### config.mk
export PLATFORM = asap7
export DESIGN_NAME = uart_if_param
export DESIGN_NICKNAME = d
export VERILOG_FILES = /design/src/rtl/uart_if_param.sv
export SDC_FILE = /design/constraint.sdc
export NUM_CORES = 1
export LEC_CHECK = 0
export BUFFER_PORTS_ARGS = -buffer_cell BUFx2_ASAP7_75t_R
export CAP_MARGIN = 20
export CORE_AREA = 0.5 0.5 16 16.2
export CORNER = TC
export CTS_CLUSTER_SIZE = 30
export DETAILED_ROUTE_END_ITERATION = 8
export DIE_AREA = 0 0 16.5 16.7
export HOLD_SLACK_MARGIN = 3.0
export PLACE_DENSITY = 0.83
export SLEW_MARGIN = 20
export SYNTH_ARGS = -nofsm -noshare
export SYNTH_HDL_FRONTEND = slang
export SYNTH_SLANG_ARGS = --single-unit
export TNS_END_PERCENT = 20
### constraint.sdc
# times in ps, capacitances in fF
create_clock -name clk -period 1010 [get_ports clk]
set_input_delay 151.5 -clock clk [delete_from_list [all_inputs] [get_ports clk]]
set_output_delay 151.5 -clock clk [all_outputs]
set_load 1 [all_outputs]
### src/rtl/uart_if_param.sv
`default_nettype none
// uart_if_param -- full-duplex UART, configurable frame, show-ahead RX FIFO, echo/host modes.
// Rev 1.0
module uart_if_param #(
  parameter int CLKS_PER_BIT = 108,
  parameter int DATA_BITS    = 8,
  parameter int PARITY       = 0,
  parameter int STOP_BITS    = 1,
  parameter int FIFO_DEPTH   = 16
) (
  input  logic                        clk,
  input  logic                        rstb,
  input  logic                        rxd,
  output logic                        txd,
  input  logic                        echo_en,
  output logic [DATA_BITS-1:0]        rx_data,
  output logic                        rx_valid,
  input  logic                        rx_ready,
  input  logic [DATA_BITS-1:0]        tx_data,
  input  logic                        tx_valid,
  output logic                        tx_ready,
  output logic [$clog2(FIFO_DEPTH):0] fifo_level,
  output logic                        frm_err,
  output logic                        par_err,
  output logic                        ovr_err
);
  localparam int CW = $clog2(CLKS_PER_BIT);
  localparam int BW = $clog2(DATA_BITS);
  localparam int AW = $clog2(FIFO_DEPTH);
  localparam logic [CW-1:0] C_BIT_M1    = CW'(CLKS_PER_BIT - 1);
  localparam logic [CW-1:0] C_HALF_M1   = CW'(CLKS_PER_BIT / 2 - 1);
  localparam logic [BW-1:0] C_LAST_BIT  = BW'(DATA_BITS - 1);
  localparam logic          C_LAST_STOP = 1'(STOP_BITS - 1);
  localparam logic          C_ODD       = (PARITY == 1);

  typedef enum logic [2:0] {R_IDLE, R_START, R_DATA, R_PARITY, R_STOP, R_BREAK} rx_state_e;
  typedef enum logic [2:0] {T_IDLE, T_START, T_DATA, T_PARITY, T_STOP} tx_state_e;

  logic rxd_s1_q, rxd_s2_q;

  rx_state_e            rx_st_q, rx_st_d;
  logic [CW-1:0]        rx_cnt_q, rx_cnt_d;
  logic [BW-1:0]        rx_bit_q, rx_bit_d;
  logic [DATA_BITS-1:0] rx_sh_q, rx_sh_d;
  logic                 rx_par_q, rx_par_d;
  logic                 frm_err_q, frm_err_d, par_err_q, par_err_d, ovr_err_q, ovr_err_d;

  logic [DATA_BITS-1:0] mem_q [FIFO_DEPTH];
  logic [AW-1:0]        wr_ptr_q, rd_ptr_q;
  logic [AW:0]          level_q;
  logic                 push_req, push, pop, empty, full;

  tx_state_e            tx_st_q, tx_st_d;
  logic [CW-1:0]        tx_cnt_q, tx_cnt_d;
  logic [BW-1:0]        tx_bit_q, tx_bit_d;
  logic [DATA_BITS-1:0] tx_sh_q, tx_sh_d, tx_src;
  logic                 tx_par_q, tx_par_d, tx_stop_q, tx_stop_d, txd_q, txd_d;
  logic                 tx_last, tx_idle, tx_start;

  always_ff @(posedge clk or negedge rstb) begin
    if (!rstb) begin
      rxd_s1_q <= 1'b1;
      rxd_s2_q <= 1'b1;
    end else begin
      rxd_s1_q <= rxd;
      rxd_s2_q <= rxd_s1_q;
    end
  end

  always_comb begin
    rx_st_d   = rx_st_q;
    rx_cnt_d  = rx_cnt_q;
    rx_bit_d  = rx_bit_q;
    rx_sh_d   = rx_sh_q;
    rx_par_d  = rx_par_q;
    push_req  = 1'b0;
    frm_err_d = 1'b0;
    par_err_d = 1'b0;
    case (rx_st_q)
      R_IDLE: if (!rxd_s2_q) begin
        rx_st_d  = R_START;
        rx_cnt_d = C_HALF_M1;
      end
      R_START: if (rx_cnt_q != '0) rx_cnt_d = rx_cnt_q - 1'b1;
        else if (rxd_s2_q) rx_st_d = R_IDLE;
        else begin
          rx_st_d  = R_DATA;
          rx_cnt_d = C_BIT_M1;
          rx_bit_d = '0;
        end
      R_DATA: if (rx_cnt_q != '0) rx_cnt_d = rx_cnt_q - 1'b1;
        else begin
          rx_sh_d  = {rxd_s2_q, rx_sh_q[DATA_BITS-1:1]};
          rx_cnt_d = C_BIT_M1;
          if (rx_bit_q == C_LAST_BIT) rx_st_d = (PARITY != 0) ? R_PARITY : R_STOP;
          else rx_bit_d = rx_bit_q + 1'b1;
        end
      R_PARITY: if (rx_cnt_q != '0) rx_cnt_d = rx_cnt_q - 1'b1;
        else begin
          rx_par_d = rxd_s2_q;
          rx_cnt_d = C_BIT_M1;
          rx_st_d  = R_STOP;
        end
      R_STOP: if (rx_cnt_q != '0) rx_cnt_d = rx_cnt_q - 1'b1;
        else if (!rxd_s2_q) begin
          // Line held low through the stop bit: wait out a possible break before re-arming.
          frm_err_d = 1'b1;
          rx_st_d   = R_BREAK;
        end else begin
          rx_st_d = R_IDLE;
          if ((PARITY != 0) && (rx_par_q != ((^rx_sh_q) ^ C_ODD))) par_err_d = 1'b1;
          else push_req = 1'b1;
        end
      R_BREAK: if (rxd_s2_q) rx_st_d = R_IDLE;
      default: rx_st_d = R_IDLE;
    endcase
  end

  assign empty     = (level_q == '0);
  assign full      = (level_q == (AW+1)'(FIFO_DEPTH));
  assign pop       = echo_en ? tx_start : (!empty && rx_ready);
  assign push      = push_req && (!full || pop);
  assign ovr_err_d = push_req && full && !pop;

  always_ff @(posedge clk or negedge rstb) begin
    if (!rstb) begin
      rx_st_q   <= R_IDLE;
      rx_cnt_q  <= '0;
      rx_bit_q  <= '0;
      rx_sh_q   <= '0;
      rx_par_q  <= 1'b0;
      frm_err_q <= 1'b0;
      par_err_q <= 1'b0;
      ovr_err_q <= 1'b0;
      wr_ptr_q  <= '0;
      rd_ptr_q  <= '0;
      level_q   <= '0;
    end else begin
      rx_st_q   <= rx_st_d;
      rx_cnt_q  <= rx_cnt_d;
      rx_bit_q  <= rx_bit_d;
      rx_sh_q   <= rx_sh_d;
      rx_par_q  <= rx_par_d;
      frm_err_q <= frm_err_d;
      par_err_q <= par_err_d;
      ovr_err_q <= ovr_err_d;
      if (push) wr_ptr_q <= wr_ptr_q + 1'b1;
      if (pop)  rd_ptr_q <= rd_ptr_q + 1'b1;
      level_q <= level_q + {{AW{1'b0}}, push} - {{AW{1'b0}}, pop};
    end
  end

  always_ff @(posedge clk) begin
    if (push) mem_q[wr_ptr_q] <= rx_sh_q;
  end

  assign rx_data    = empty ? '0 : mem_q[rd_ptr_q];
  assign rx_valid   = !empty && !echo_en;
  assign fifo_level = level_q;
  assign frm_err    = frm_err_q;
  assign par_err    = par_err_q;
  assign ovr_err    = ovr_err_q;

  // The last stop-bit cycle counts as idle so a queued frame starts with no gap.
  assign tx_last  = (tx_cnt_q == '0);
  assign tx_idle  = (tx_st_q == T_IDLE) ||
                    ((tx_st_q == T_STOP) && tx_last && (tx_stop_q == C_LAST_STOP));
  assign tx_start = tx_idle && (echo_en ? !empty : tx_valid);
  assign tx_src   = echo_en ? rx_data : tx_data;
  assign tx_ready = tx_idle && !echo_en;

  always_comb begin
    tx_st_d   = tx_st_q;
    tx_cnt_d  = tx_last ? C_BIT_M1 : tx_cnt_q - 1'b1;
    tx_bit_d  = tx_bit_q;
    tx_sh_d   = tx_sh_q;
    tx_par_d  = tx_par_q;
    tx_stop_d = tx_stop_q;
    txd_d     = txd_q;
    case (tx_st_q)
      T_START: if (tx_last) begin
        tx_st_d  = T_DATA;
        tx_bit_d = '0;
        txd_d    = tx_sh_q[0];
        tx_sh_d  = tx_sh_q >> 1;
      end
      T_DATA: if (tx_last) begin
        if (tx_bit_q != C_LAST_BIT) begin
          tx_bit_d = tx_bit_q + 1'b1;
          txd_d    = tx_sh_q[0];
          tx_sh_d  = tx_sh_q >> 1;
        end else if (PARITY != 0) begin
          tx_st_d = T_PARITY;
          txd_d   = tx_par_q;
        end else begin
          tx_st_d   = T_STOP;
          txd_d     = 1'b1;
          tx_stop_d = 1'b0;
        end
      end
      T_PARITY: if (tx_last) begin
        tx_st_d   = T_STOP;
        txd_d     = 1'b1;
        tx_stop_d = 1'b0;
      end
      T_STOP: if (tx_last) begin
        if (tx_stop_q == C_LAST_STOP) tx_st_d = T_IDLE;
        else tx_stop_d = 1'b1;
      end
      default: ;
    endcase
    if (tx_start) begin
      tx_st_d  = T_START;
      tx_cnt_d = C_BIT_M1;
      tx_sh_d  = tx_src;
      tx_par_d = (^tx_src) ^ C_ODD;
      txd_d    = 1'b0;
    end
  end

  always_ff @(posedge clk or negedge rstb) begin
    if (!rstb) begin
      tx_st_q   <= T_IDLE;
      tx_cnt_q  <= '0;
      tx_bit_q  <= '0;
      tx_sh_q   <= '0;
      tx_par_q  <= 1'b0;
      tx_stop_q <= 1'b0;
      txd_q     <= 1'b1;
    end else begin
      tx_st_q   <= tx_st_d;
      tx_cnt_q  <= tx_cnt_d;
      tx_bit_q  <= tx_bit_d;
      tx_sh_q   <= tx_sh_d;
      tx_par_q  <= tx_par_d;
      tx_stop_q <= tx_stop_d;
      txd_q     <= txd_d;
    end
  end

  assign txd = txd_q;

endmodule
`default_nettype wire

### asap7_excerpts/config.mk
# From asap7/config.mk (excerpt)
# The design's config.mk overrides what is set with ?=.
export DONT_USE_CELLS          = *x1p*_ASAP7* *xp*_ASAP7*
export DONT_USE_CELLS          += SDF* ICG*
export IO_PLACER_H             ?= M4
export IO_PLACER_V             ?= M5
export MIN_ROUTING_LAYER       ?= M2
export MIN_CLK_ROUTING_LAYER   ?= M4
export MAX_ROUTING_LAYER       ?= M7
### asap7_excerpts/tech.lef
# From asap7/lef/asap7_tech_1x_201209.lef (excerpt)
LAYER M1
  TYPE ROUTING ;
  DIRECTION VERTICAL ;
  PITCH 0.036 ;
  WIDTH 0.018 ;
END M1
LAYER M2
  TYPE ROUTING ;
  DIRECTION HORIZONTAL ;
  WIDTH 0.018 ;
  PITCH 0.045 0.036 ;
END M2
LAYER M3
  TYPE ROUTING ;
  DIRECTION VERTICAL ;
  PITCH 0.036 ;
  WIDTH 0.018 ;
END M3
LAYER M4
  TYPE ROUTING ;
  DIRECTION HORIZONTAL ;
  PITCH 0.048 ;
  WIDTH 0.024 ;
END M4
LAYER M5
  TYPE ROUTING ;
  DIRECTION VERTICAL ;
  PITCH 0.048 ;
  WIDTH 0.024 ;
END M5
LAYER M6
  TYPE ROUTING ;
  DIRECTION HORIZONTAL ;
  PITCH 0.064 ;
  WIDTH 0.032 ;
END M6
LAYER M7
  TYPE ROUTING ;
  DIRECTION VERTICAL ;
  PITCH 0.064 ;
  WIDTH 0.032 ;
  TYPE ROUTING ;
  DIRECTION VERTICAL ;
END M7
# From asap7/lef/asap7sc7p5t_28_R_1x_220121a.lef (excerpt)
SITE asap7sc7p5t
  CLASS CORE ;
  SIZE 0.054 BY 0.270 ;
END asap7sc7p5t
### asap7_excerpts/setRC.tcl
# From asap7/setRC.tcl (excerpt)
# Resistance in kohm and capacitance in fF, per um of wire. Final timing uses extracted values instead.
set_layer_rc -layer M2 -resistance 4.62311E-02 -capacitance 1.84542E-01
set_layer_rc -layer M3 -resistance 3.63251E-02 -capacitance 1.53955E-01
set_layer_rc -layer M4 -resistance 2.03083E-02 -capacitance 1.89434E-01
set_layer_rc -layer M5 -resistance 1.93005E-02 -capacitance 1.71593E-01
set_layer_rc -layer M6 -resistance 1.18619E-02 -capacitance 1.76146E-01
set_layer_rc -layer M7 -resistance 1.25311E-02 -capacitance 1.47030E-01
set_wire_rc -signal -resistance 3.23151E-02 -capacitance 1.73323E-01
set_wire_rc -clock -resistance 5.13971E-02 -capacitance 1.44549E-01
### asap7_excerpts/cells.lib
/* Parts of the Liberty data used for synthesis and timing (excerpt, values as in the source). It
   holds, for a selection of cell families, the type with the most instances after synthesis (run
   1). It also covers part of the worst setup path after layout (run 1). Some of that path's arcs
   have their delay table, with only the index points near the path's slews and loads. Of an arc's
   conditions, only those that set its delay on the path are kept. The other tables are samples, cut
   to their first index points. Units and nominal conditions, the same in each file, are given once.
   Other cells, attributes and tables are omitted. */
/* asap7/lib/NLDM/asap7sc7p5t_AO_RVT_TT_nldm_211120.lib.gz */
library (asap7sc7p5t_AO_RVT_TT_nldm_211120) {
  delay_model : table_lookup;
  capacitive_load_unit (1,ff);
  leakage_power_unit : "1pW";
  time_unit : "1ps";
  voltage_unit : "1V";
  input_threshold_pct_fall : 50;
  input_threshold_pct_rise : 50;
  nom_temperature : 25;
  nom_voltage : 0.7;
  output_threshold_pct_fall : 50;
  output_threshold_pct_rise : 50;
  slew_lower_threshold_pct_fall : 10;
  slew_lower_threshold_pct_rise : 10;
  slew_upper_threshold_pct_fall : 90;
  slew_upper_threshold_pct_rise : 90;
  operating_conditions (PVT_0P7V_25C) {
    process : 1;
    temperature : 25;
    voltage : 0.7;
  }
  lu_table_template (delay_template_7x7_x1) {
    variable_1 : input_net_transition;
    variable_2 : total_output_net_capacitance;
  }
  cell (AO22x1_ASAP7_75t_R) {
    area : 0.13122;
    pin (Y) {
      direction : output;
      function : "(A1 * A2) + (B1 * B2)";
      max_capacitance : 46.08;
      timing () {
        related_pin : "A2";
        timing_sense : positive_unate;
        timing_type : combinational;
        when : "(A1 * !B1 * B2)";
        cell_rise (delay_template_7x7_x1) {
          index_1 ("5, 10, 20");
          index_2 ("1.44, 2.88, 5.76");
          values ( \
            "25.0769, 31.4204, 43.1537", \
            "26.574, 32.9171, 44.655", \
            "29.8596, 36.2066, 47.9549" \
          );
        }
      }
    }
    pin (A1) {
      direction : input;
      capacitance : 0.373286;
    }
    pin (A2) {
      direction : input;
      capacitance : 0.408576;
    }
    pin (B1) {
      direction : input;
      capacitance : 0.396932;
    }
    pin (B2) {
      direction : input;
      capacitance : 0.423442;
    }
  }
  cell (AOI21x1_ASAP7_75t_R) {
    area : 0.11664;
    leakage_power () {
      value : 126.959;
    }
    pin (Y) {
      direction : output;
      function : "(!A1 * !B) + (!A2 * !B)";
      max_capacitance : 23.04;
    }
    pin (A1) {
      direction : input;
      capacitance : 1.11252;
    }
    pin (A2) {
      direction : input;
      capacitance : 0.963289;
    }
    pin (B) {
      direction : input;
      capacitance : 1.13437;
    }
  }
}
/* asap7/lib/NLDM/asap7sc7p5t_INVBUF_RVT_TT_nldm_220122.lib.gz */
library (asap7sc7p5t_INVBUF_RVT_TT_nldm_211120) {
  lu_table_template (delay_template_7x7_x1) {
    variable_1 : input_net_transition;
    variable_2 : total_output_net_capacitance;
  }
  cell (BUFx2_ASAP7_75t_R) {
    area : 0.0729;
    leakage_power () {
      value : 136.426;
    }
    pin (Y) {
      direction : output;
      function : "A";
      max_capacitance : 92.16;
      timing () {
        related_pin : "A";
        timing_sense : positive_unate;
        timing_type : combinational;
        cell_fall (delay_template_7x7_x1) {
          index_1 ("5, 10");
          index_2 ("1.44, 2.88");
          values ( \
            "18.469, 21.5177", \
            "20.1543, 23.2247" \
          );
        }
      }
    }
    pin (A) {
      direction : input;
      capacitance : 0.534279;
    }
  }
}
/* asap7/lib/NLDM/asap7sc7p5t_SEQ_RVT_TT_nldm_220123.lib */
library (asap7sc7p5t_SEQ_RVT_TT_nldm_220123) {
  lu_table_template (delay_template_7x7) {
    variable_1 : input_net_transition;
    variable_2 : total_output_net_capacitance;
  }
  power_lut_template (passive_power_template_7x1) {
    variable_1 : input_transition_time;
  }
  cell (DFFASRHQNx1_ASAP7_75t_R) {
    area : 0.37908;
    pin (QN) {
      direction : output;
      function : "IQN";
      max_capacitance : 46.08;
      timing () {
        related_pin : "CLK";
        timing_sense : non_unate;
        timing_type : rising_edge;
        cell_fall (delay_template_7x7) {
          index_1 ("5, 10, 20");
          index_2 ("1.44, 2.88, 5.76");
          values ( \
            "58.133, 67.2161, 80.6453", \
            "59.8579, 68.9454, 82.3745", \
            "63.2169, 72.3062, 85.7377" \
          );
        }
      }
    }
    pin (CLK) {
      direction : input;
      capacitance : 0.462899;
    }
    pin (D) {
      direction : input;
      capacitance : 0.561679;
    }
    pin (RESETN) {
      direction : input;
      capacitance : 0.73979;
    }
    pin (SETN) {
      direction : input;
      capacitance : 1.07945;
    }
    ff (IQN,IQNN) {
      clear : "!SETN";
      clocked_on : "CLK";
      next_state : "!D";
      preset : "!RESETN";
    }
  }
  cell (DFFHQNx1_ASAP7_75t_R) {
    area : 0.2916;
    leakage_power () {
      value : 229.737;
    }
    pin (QN) {
      direction : output;
      function : "IQN";
      max_capacitance : 46.08;
    }
    pin (CLK) {
      direction : input;
      capacitance : 0.474736;
      internal_power () {
        when : "(!D * !QN)";
        fall_power (passive_power_template_7x1) {
          index_1 ("5, 10, 20");
          values ( \
            "0.573837, 0.570405, 0.564506" \
          );
        }
      }
    }
    pin (D) {
      direction : input;
      capacitance : 0.558822;
    }
    ff (IQN,IQNN) {
      clocked_on : "CLK";
      next_state : "!D";
    }
  }
}
/* asap7/lib/NLDM/asap7sc7p5t_SIMPLE_RVT_TT_nldm_211120.lib.gz */
library (asap7sc7p5t_SIMPLE_RVT_TT_nldm_211120) {
  lu_table_template (delay_template_7x7_x1) {
    variable_1 : input_net_transition;
    variable_2 : total_output_net_capacitance;
  }
  cell (AND2x2_ASAP7_75t_R) {
    area : 0.08748;
    leakage_power () {
      value : 149.786;
    }
    pin (Y) {
      direction : output;
      function : "(A * B)";
      max_capacitance : 92.16;
      timing () {
        related_pin : "B";
        timing_sense : positive_unate;
        timing_type : combinational;
        cell_fall (delay_template_7x7_x1) {
          index_1 ("10, 20, 40");
          index_2 ("1.44, 2.88");
          values ( \
            "20.6979, 23.8095", \
            "24.3725, 27.4639", \
            "30.8326, 34.0313" \
          );
        }
      }
    }
    pin (A) {
      direction : input;
      capacitance : 0.483326;
    }
    pin (B) {
      direction : input;
      capacitance : 0.526322;
    }
  }
}
# --- Use of the excerpt's cells after synthesis (run 1) ---
synth_cells_by_type:
  columns: ["lib_cell", "count", "area_um2"]
  rows:
  - ["AND2x2", 215, 18.808]
  - ["AOI21x1", 152, 17.729]
  - ["DFFHQNx1", 128, 37.325]
  - ["DFFASRHQNx1", 60, 22.745]
  - ["BUFx2", 53, 3.864]
  - ["AO22x1", 17, 2.231]
  - ["other types (33)", 386, 39.483]
  - ["total", 1011, 142.184]

# --- Slew, load and delay along the final worst setup path (run 1) ---
# Extracted parasitics: loads include the wires, and delays are computed at the effective capacitance, not at the whole load.
layout_path_start:
  path_kind: "register to output"
  launch_clock_arrival_ps: 85.8
layout_path_arcs:
  columns: ["lib_cell", "pins", "edge_in_out", "input_wire_delay_ps", "input_slew_ps", "fanout", "load_cap_fF", "cell_delay_ps"]
  rows:
  - ["DFFASRHQNx1", "CLK -> QN", "rise -> fall", 0.0, 18.2, 2, 1.89, 65.3]
  - ["INVx2", "A -> Y", "fall -> rise", 0.1, 31.6, 65, 49.73, 101.6]
  - ["AO21x1", "A2 -> Y", "rise -> rise", 29.3, 254.5, 1, 0.58, 42.8]
  - ["AO22x1", "A2 -> Y", "rise -> rise", 0.1, 15.1, 1, 2.31, 31.9]
  - ["OAI22x1", "A1 -> Y", "rise -> fall", 0.6, 28.0, 2, 1.71, 19.0]
  - ["AND2x2", "B -> Y", "fall -> fall", 0.2, 21.8, 1, 0.66, 23.3]
  - ["BUFx2", "A -> Y", "fall -> fall", 0.1, 8.8, 1, 1.24, 19.3]
layout_path_end:
  arrival_time_ps: 419.4
  required_ps: 858.5
  setup_slack_ps: 439.1

==> impl_metrics.ini, run 1 <==
[setup_path]
reg2reg_depth = 9
reg2reg_to = fifo_level[4]
path_buf_inv = 2
r2r_setup_slack_ps = 499
cp_max_fo = 65
critical_path_class = reg -> out
cpPeakStageDelay_ps = 102
cp.required_ps = 859
cp_slowest_cell = INVx2
worstReg2RegStart = rx_cnt_q[0]
end_kind = output pin
start_kind = flip-flop
critPathTopFamily = buffers and inverters
crit_chain = INVx2, AO21x1, AO22x1, OAI22x1, AND2x2, BUFx2
critPathArrivalTime_ps = 419

[power_and_ir_drop]
p_int_w = 0.000384
netSwitchingFraction_pct = 34.2
p_sw_w = 0.000200
p_clk_share_pct = 31.2
ir_drop_v = 0.00235
seqPwrFrac_pct = 42.3
leakage_nw = 146
cellPowerDensity_nw_per_um2 = 3860
p_comb_share_pct = 26.5

[synth]
ys_seq_area_share_pct = 42.2
yosysUniqueCellTypes = 39
synth_flop_cell = DFFHQNx1
synth_seq_cells = 188
async_flop_share_pct = 31.9
synthCells = 1011
ys_warn_count = 1
postSynthAreaPerCell_um2 = 0.141
syn_area_um2 = 142

[timing]
finalClockSkew_ps = 7.76
hold_slack_ps = 45.9
tightestPinTransition_ps = 254
slew-limit-headroom_pct = 20.5
maxSlewViolCount = 0
period_share_pct = 56.5
setup_viol = 0
rsz0062_at_grt = no
period_needed_ps = 571
max_freq_ghz = 1.75
fin_setup_tns_ps = 0
hold_violations = 0

[routing]
wirelength_um = 2660
wire_per_inst_um = 2.25
drc_errors = 0
dr_wl_m4_um = 267
drtIter0Drc = 211
vias = 9287
m2_length_um = 949
firstDrtPassIters = 3
vias_per_cell = 7.84
wl_m3_um = 1410
ant_nets = 0

[clocking]
cts_resized = 0
cts_tree = done
cts_hold_buf = 0
root_buffer = BUFx4
clock_sinks = 188
h-tree-depth = 4
postCtsSetupRepairBufs = 0
clockBufferDepth = 2
cts_buffers = 17
clk_latency_ps = 89
path_clk_slew_ps = 21

[finish]
drive_gt1_share_pct = 34.1
design_area_um2 = 151
fillCellCount = 1163
final_cells = 1185
diodes = 0
postLayoutCoreUtil_pct = 62.6
finalNetCount = 1071
areaGrowthSynthToFinish_pct = 6.52

[min_path]
hp-class = reg -> reg
min_from = rxd_s1_q
holdPathEnd = rxd_s2_q
holdPathStages = 1

[place]
postPlaceCellArea_um2 = 144
dp_cells = 1143
dp_hpwl_um = 1790
port_buffers = 31
place.gp.congestion = 0.566

[floorplan]
start_util_pct = 58.8
core-area_um2 = 242
design.die.area_um2 = 276
die_y_um = 16.7
die_x_um = 16.5
num_io_pins = 33
num_rows = 58

[outcome]
status = finished, final reports clean

[global_routing]
grt_max_degree = 67
grt_overflow = 0
grt_pass1_wl_um = 4190
grtUsageTotal_pct = 12.0
grt_pass1_vias = 8284

[flow_run]
cap_violations = 0
worst reg2reg max path, stage delays in order (launching register included):
cell and delay, ps:
DFFASRHQNx1 88, AND4x2 58, AND5x2 107, OR2x2 60
OAI21x1 17, AND2x2 30, FAx1 41, NOR2x1 28
AO32x1 37, XNOR2x2 30
sequential cells by signal (all words and copies together) (netlist names):
name        count
mem_q         128
tx_st_q         3
rx_bit_q        3
fifo_level      5
tx_cnt_q        7
rd_ptr_q        4
rx_cnt_q        7
tx_bit_q        3
wr_ptr_q        4
ovr_err         1
rxd_s1_q        1
txd             1
rx_st_q         3
frm_err         1
rxd_s2_q        1
tx_sh_q         8
rx_sh_q         8
through the flow:
step	total power, W	setup WS (ps)
floorplan	0.000386	521
global placement	0.000406	453
detailed placement	0.000408	448
CTS	0.000584	442
global route	0.000600	429
finish	0.000585	439
cells by family (layout without fill, tap and decap cells):
| group | count (synthesis) | count (layout) | share of synthesized area [%] |
|---|---|---|---|
| adder cells (fa/ha/maj) | 1 | 1 | 0.144 |
| other | 2 | 61 | 0.0615 |
| flip-flops | 188 | 188 | 42.2 |
| AO/OA/AOI/OAI | 337 | 337 | 26.5 |
| buffers and inverters | 114 | 113 | 5.96 |
| AND/OR/NAND/NOR | 352 | 352 | 23.1 |
| XOR/XNOR | 17 | 17 | 1.92 |
how the worst max path moves through the flow:
stage	startpoint	end	cells after the start	slack, ps
after floorplan	echo_en	fifo_level[4]	12	521
after global placement	echo_en	fifo_level[4]	11	453
after detailed placement	echo_en	fifo_level[4]	11	448
after CTS	rd_ptr_q[0]	rx_data[7]	7	442
after global routing	rd_ptr_q[0]	rx_data[7]	7	429
final	rd_ptr_q[0]	rx_data[5]	6	439
placed cells by master (no fill, tap or decap), types with 5 or more instances in the layout:
cell	synthesis	routed
OR4x1	6	6
BUFx6f	10	10
INVx5	0	5
OR3x1	14	14
AND2x2	215	215
OR2x2	10	10
AO22x1	17	17
NOR2x1	14	14
DFFASRHQNx1	60	60
OA21x2	20	20
OAI22x1	8	8
DFFHQNx1	128	128
AO221x1	11	11
AND3x1	25	25
BUFx10	0	19
AO21x1	89	89
OAI21x1	10	10
BUFx2	53	31
OA211x2	6	6
AND4x1	21	21
AOI21x1	152	152
NAND2x1	23	23
AND5x1	5	5
AO21x2	10	10
TIEHIx1	1	60
XNOR2x2	13	13
NAND3x1	14	14
INVx1	38	37
power groups by stage:
stage	Sequential (W)	Combinational, W	Clock (W)
after floorplan	0.000250	0.000135	0
after global placement	0.000254	0.000152	0
after detailed placement	0.000254	0.000153	0
after CTS	0.000248	0.000154	0.000183
after global routing	0.000248	0.000162	0.000190
final	0.000247	0.000155	0.000182
routing by layer:
metal | GRT usage [%] | part of all wire, % | vias to the layer above
M1 | - | - | 3504
M2 | 28.5 | 36 | 5197
M3 | 25.2 | 53 | 544
M4 | 2.47 | 10 | 42
M5 | 2.38 | 1.4 | 0
M6 | 0 | 0 | 0
M7 | 0 | 0 | -
final cells by class:
type | count | area [um2] | share of cell area, %
Multi-Input combinational cell | 707 | 73.6 | 48.6
Sequential cell | 188 | 60.1 | 39.7
Clock buffer | 20 | 3.98 | 2.63
Timing Repair Buffer | 43 | 3.89 | 2.57
Tap cell | 116 | 3.38 | 2.23
Tie cell | 61 | 2.67 | 1.76
Clock inverter | 12 | 2.23 | 1.47
Inverter | 38 | 1.68 | 1.11
cell usage after synthesis, types with 17 or more instances:
cell,n,area share (%)
AND2x2,215,13
AOI21x1,152,12
BUFx2,53,2.7
INVx1,38,1.2
AO22x1,17,1.6
AND4x1,21,1.5
DFFASRHQNx1,60,16
OA21x2,20,1.4
AO21x1,89,5.5
DFFHQNx1,128,26
NAND2x1,23,1.4
AND3x1,25,1.5
Power figures use the tool's default switching activity.
==> run 2, diff against run 1 <==
ABC_AREA = 1   (was not set)
CORE_AREA = 0.5 0.5 17.2 17.4   (was 0.5 0.5 16 16.2)
DIE_AREA = 0 0 17.7 17.9   (was 0 0 16.5 16.7)
PLACE_DENSITY = 0.82   (was 0.83)
clock period = 485 ps   (was 1010 ps; I/O delays follow)
==> run 2 against run 1 <==
Critical path depth up 3. Synthesized cell count up 21%. Count of clock-buffer cells in the layout up 2. Largest power group is now combinational logic. Sequential share of layout area down 3.7 points. Total power up 130%. Via count up 18%. Worst setup slack worse by 430 ps. Final cell count up 19%. Critical path type unchanged.
==> impl_metrics.ini, run 2 <==
[floorplan]
die_x_um = 17.7
core-area_um2 = 278
num_io_pins = 33
num_rows = 62
die_y_um = 17.9
start_util_pct = 56.0
design.die.area_um2 = 317

[routing]
ant_nets = 0
m2_length_um = 1140
wirelength_um = 3180
firstDrtPassIters = 4
vias_per_cell = 7.77
drc_errors = 0
vias = 11000
wl_m3_um = 1610
wire_per_inst_um = 2.25
drtIter0Drc = 294
dr_wl_m4_um = 392

[synth]
syn_area_um2 = 156
synth-compound-area-share_pct = 24.9
ys_warn_count = 1
postSynthAreaPerCell_um2 = 0.128
synth_adder_area_share_pct = 0.131
synth_flop_cell = DFFHQNx1
ys_seq_area_share_pct = 38.5
synth-simple-area-share_pct = 26.6
yosysTopAreaCell = DFFHQNx1
synth_seq_cells = 188
yosysUniqueCellTypes = 35
synth_comb_area_leader = simple AND/OR/NAND/NOR gates
synth_xor_area_share_pct = 1.24
synth_common_cells = AO21x1, NAND2x1, INVx1
synth_top_area_share_pct = 24.0
async_flop_share_pct = 31.9
synthCells = 1222
yosys-top-cells-area = DFFHQNx1, DFFASRHQNx1, AO21x1
yosysMostFrequentCell = AO21x1

[setup_path]
critical_path_class = reg -> out
cpPeakStageDelay_ps = 81
end_kind = output pin
critPathTopFamily = compound AO/OA/AOI/OAI gates
start_kind = flip-flop
crit_chain = INVx1, BUFx3, AO21x1, AO21x1, AOI21x1, OAI21x1, NAND2x1, AND2x2, BUFx2
crit_path_frequent_cell = AO21x1
path_depth = 9
r2r_setup_slack_ps = 59
cp_slowest_cell = DFFASRHQNx1
path_buf_inv = 3
critPathArrivalTime_ps = 403
cp_max_fo = 26
cp.required_ps = 412
reg2reg_depth = 12

[finish]
drive_gt1_share_pct = 13.6
largestRegisters = mem_q (128), rx_sh_q (8), tx_sh_q (8)
design_area_um2 = 167
final_cell_mix = AO21x1, NAND2x1, INVx1, DFFHQNx1, OR4x1
top_register = mem_q
diodes = 0
finalNetCount = 1293
largest_register_ffs = 128
final_cells = 1415
areaGrowthSynthToFinish_pct = 7.05
final_common_cell = AO21x1

[global_routing]
grt_pass1_wl_um = 5010
grtUsageTotal_pct = 12.3
grt_overflow = 0
grt_pass1_vias = 9644
grt_max_degree = 58

[place]
dp_hpwl_um = 2140
postPlaceCellArea_um2 = 160
dp_cells = 1381
port_buffers = 31
place.gp.congestion = 0.575

[clocking]
postCtsSetupRepairBufs = 0
clock_sinks = 188
cts_buffers = 17
h-tree-depth = 4
clk_latency_ps = 88
cts_tree = done
root_buffer = BUFx4
path_clk_slew_ps = 18
clockBufferDepth = 2

[timing]
slew-limit-headroom_pct = 36.4
period_needed_ps = 476
period_share_pct = 98.1
max_freq_ghz = 2.10
maxSlewViolCount = 0
tightestPinTransition_ps = 204
hold_violations = 0
fin_setup_tns_ps = 0
finalClockSkew_ps = 7.16
setup_viol = 0

[min_path]
holdPathStages = 3
hp-class = in -> reg

[power_and_ir_drop]
seqPwrFrac_pct = 33.4
cellPowerDensity_nw_per_um2 = 8070
leakage_nw = 142
netSwitchingFraction_pct = 36.6
total_power_w = 0.00135
p_clk_share_pct = 30.1
p_int_w = 0.000853
ir_drop_v = 0.00536
p_comb_share_pct = 36.5
p_sw_w = 0.000493

[flow_run]
cap_violations = 0

[outcome]
status = finished, final reports clean
run 2: power groups by stage:
stage / logic (W) / clock network [W] / registers, W
floorplan: 0.000396 / 0 / 0.000459
global placement: 0.000482 / 0 / 0.000463
detailed placement: 0.000485 / 0 / 0.000464
CTS: 0.000486 / 0.000407 / 0.000450
global route: 0.000511 / 0.000420 / 0.000450
finish: 0.000491 / 0.000405 / 0.000450
run 2: kinds of logic after synthesis:
family / Yosys count
and+or+nand+nor: 414
AOI/OAI and AO/OA: 373
buffers and inverters: 232
DFF: 188
xor gates and xnor gates: 12
other: 2
adders and majority gates: 1
run 2: path summary, 6_finish.rpt:
path / startpoint / endpoint
worst max-delay path: rd_ptr_q[1] / rx_data[6]
worst min-delay path: tx_data[5] / tx_sh_q[5]
worst max register to register: rx_cnt_q[0] / fifo_level[3]
worst min register to register: rxd_s1_q / rxd_s2_q
max in group asynchronous: rstb / wr_ptr_q[1]
min in group asynchronous: rstb / tx_cnt_q[4]
run 2: area by class of cell:
class                      instances  area, um2
clock inverter                    10       1.56
clock buffer                      22       4.69
multi-input combinational        800       82.5
inverter                         149       6.60
tap                              124       3.62
sequential                       188       60.1
timing repair buffer              61       5.09
fill                            1349        112
tie                               61       2.67
run 2: worst register-to-register path: stages, from the launching register on:
cell	delay (ps)
DFFASRHQNx1	79
NAND2x1	31
NOR2x1	24
NAND3x1	32
NOR2x2	25
NAND3x1	29
OR3x1	27
AOI21x1	17
FAx1	44
INVx1	17
AND2x2	25
AO21x1	24
XOR2x2	33
run 2: stage by stage:
step,hold slack (ps),util (%),worst slack [ps]
5_1_grt,6.36,59.9,-0.141
2_1_floorplan,46.1,-,91.2
3_3_place_gp,46.7,57.6,71.7
4_1_cts,7.13,59.9,2.61
3_5_place_dp,46.9,57.6,69.2
6_report,9.18,59.9,9.17
run 2: routing by layer:
layer / GRT usage, % / vias to the layer above / share of wire, %
M3: 25.1 / 797 / 51
M2: 30.0 / 6001 / 36
M5: 1.83 / 0 / 1.1
M4: 2.86 / 34 / 12
M6: 0 / 0 / 0
M7: 0 / - / 0
M1: - / 4158 / -
run 2: repair_timing:
action,4_1_cts,5_1_grt
setup endpoints to repair,0,8
endpoints found under the hold margin,1,0
hold buffers,2,0
gates resized for setup,0,4
==> run 3, diff against run 2 <==
SETUP_SLACK_MARGIN = 20.0   (was not set)
==> run 3 against run 2 <==
Final cell count is essentially flat. Critical path depth did not move. Via count down 0.67%. Critical endpoint is now rx_data[5].
==> impl_metrics.ini, run 3 (synthesized netlist as in run 2, its figures left out) <==
[global_routing]
grt_max_degree = 58
grt_pass1_wl_um = 5020
grt_overflow = 0
grtUsageTotal_pct = 12.3
grt_pass1_vias = 9642

[setup_path]
cp.required_ps = 412
r2r_setup_slack_ps = 58
crit_chain = INVx1, NOR2x2, BUFx6f, AOI22x1, AOI21x1, OAI21x1, NAND2x1, AND2x2, BUFx2
end_kind = output pin
cp_max_fo = 12
critical_path_class = reg -> out
path_buf_inv = 3
cpPeakStageDelay_ps = 70
critPathTopFamily = buffers and inverters
cp_slowest_cell = DFFASRHQNx1
start_kind = flip-flop
critPathArrivalTime_ps = 389

[place]
place.gp.congestion = 0.575
port_buffers = 31
dp_hpwl_um = 2140
place_ws_ps = 69.2

[clocking]
clockBufferDepth = 2
h-tree-depth = 4
clock_sinks = 188
cts_buffers = 17
path_clk_slew_ps = 18
clk_latency_ps = 88
cts_tree = done
root_buffer = BUFx4

[routing]
firstDrtPassIters = 4
drc_errors = 0
vias_per_cell = 7.71
wirelength_um = 3190
drtIter0Drc = 316
wire_per_inst_um = 2.25
ant_nets = 0
vias = 10900

[min_path]
hp-class = in -> reg

[finish]
areaGrowthSynthToFinish_pct = 7.15
largestRegisters = mem_q (128), rx_sh_q (8), tx_sh_q (8)
largest_register_ffs = 128
finalNetCount = 1294
final_common_cell = AO21x1
diodes = 0
drive_gt1_share_pct = 13.6
top_register = mem_q
final_cell_mix = AO21x1, NAND2x1, INVx1, DFFHQNx1, OR4x1

[floorplan]
num_io_pins = 33
die_y_um = 17.9
design.die.area_um2 = 317
core-area_um2 = 278
start_util_pct = 56.0
num_rows = 62
die_x_um = 17.7

[timing]
slew-limit-headroom_pct = 36.5
fin_setup_tns_ps = 0
setup_viol = 0
tightestPinTransition_ps = 203
rsz0062_at_grt = yes
period_share_pct = 95.2
finalClockSkew_ps = 7.24
max_freq_ghz = 2.17
maxSlewViolCount = 0
worst_slack_ps = 23.3
period_needed_ps = 462
hold_violations = 0

[power_and_ir_drop]
p_comb_share_pct = 36.8
ir_drop_v = 0.00547
netSwitchingFraction_pct = 36.7
p_int_w = 0.000856
cellPowerDensity_nw_per_um2 = 8090
total_power_w = 0.00135
seqPwrFrac_pct = 33.1
p_sw_w = 0.000495
leakage_nw = 142
p_clk_share_pct = 30.0

[flow_run]
cap_violations = 0

[outcome]
status = finished, final reports clean
[run 3: cell types whose count changed in the layout (fill, tap and decap cells not counted), sizes merged]
cell and change:
BUF +1
[run 3: repair_timing]
action,in CTS,in global routing
endpoints found under the setup margin,8,7
resized for setup,3,4
hold buffers,2,0
setup buffers,1,0
endpoints found under the hold margin,1,0
[run 3: worst reg2reg max path, delay by kind of cell, from the launching register on]
kind | cells | stage delay, ps
buf+inv | 1 | 17
flops | 1 | 79
xor+xnor | 1 | 33
fa+ha+maj | 1 | 44
compound gates | 2 | 41
simple gates | 7 | 193
[run 3: path summary, 6_finish.rpt]
| check | start | to | cells past startpoint |
|---|---|---|---|
| max | rd_ptr_q[0] | rx_data[5] | 9 |
| min | tx_data[6] | tx_sh_q[6] | 3 |
| max reg2reg | rx_cnt_q[0] | fifo_level[3] | 12 |
| min reg2reg | rxd_s1_q | rxd_s2_q | 1 |
| max in group asynchronous | rstb | rd_ptr_q[3] | 2 |
| min in group asynchronous | rstb | tx_cnt_q[4] | 1 |
[run 3: cell type report]
class | instances | area, um2
flip-flops and latches | 188 | 60.1
fillers | 1347 | 111
tie cells | 61 | 2.67
multi-input cells | 800 | 82.5
clock buffers | 22 | 4.69
repair buffers | 62 | 5.23
well taps | 124 | 3.62
inverters | 149 | 6.60
clock inverters | 10 | 1.56
[run 3: per-layer routing]
metal	vias to the layer above	global-route usage, %	wire length (um)
M4	42	2.89	365
M1	4160	-	-
M2	5988	30.0	1160
M7	-	0	0
M5	2	1.83	34
M3	724	25.1	1620
M6	0	0	0
[run 3: through the flow]
step	std cells	hold WS [ps]	util (%)	area [um2]
3_3_place_gp	1381	46.7	57.6	160
5_1_grt	1416	6.36	60.0	167
2_1_floorplan	1281	46.1	-	158
3_5_place_dp	1381	46.9	57.6	160
4_1_cts	1416	7.13	59.9	167
6_report	1416	9.40	60.0	167
[run 3: power by group through the flow]
stage	clock, W	sequential, W	combinational, W
after floorplan	0	0.000459	0.000396
after global placement	0	0.000463	0.000482
after detailed placement	0	0.000464	0.000485
after CTS	0.000407	0.000448	0.000491
after global routing	0.000420	0.000448	0.000516
final	0.000406	0.000448	0.000498
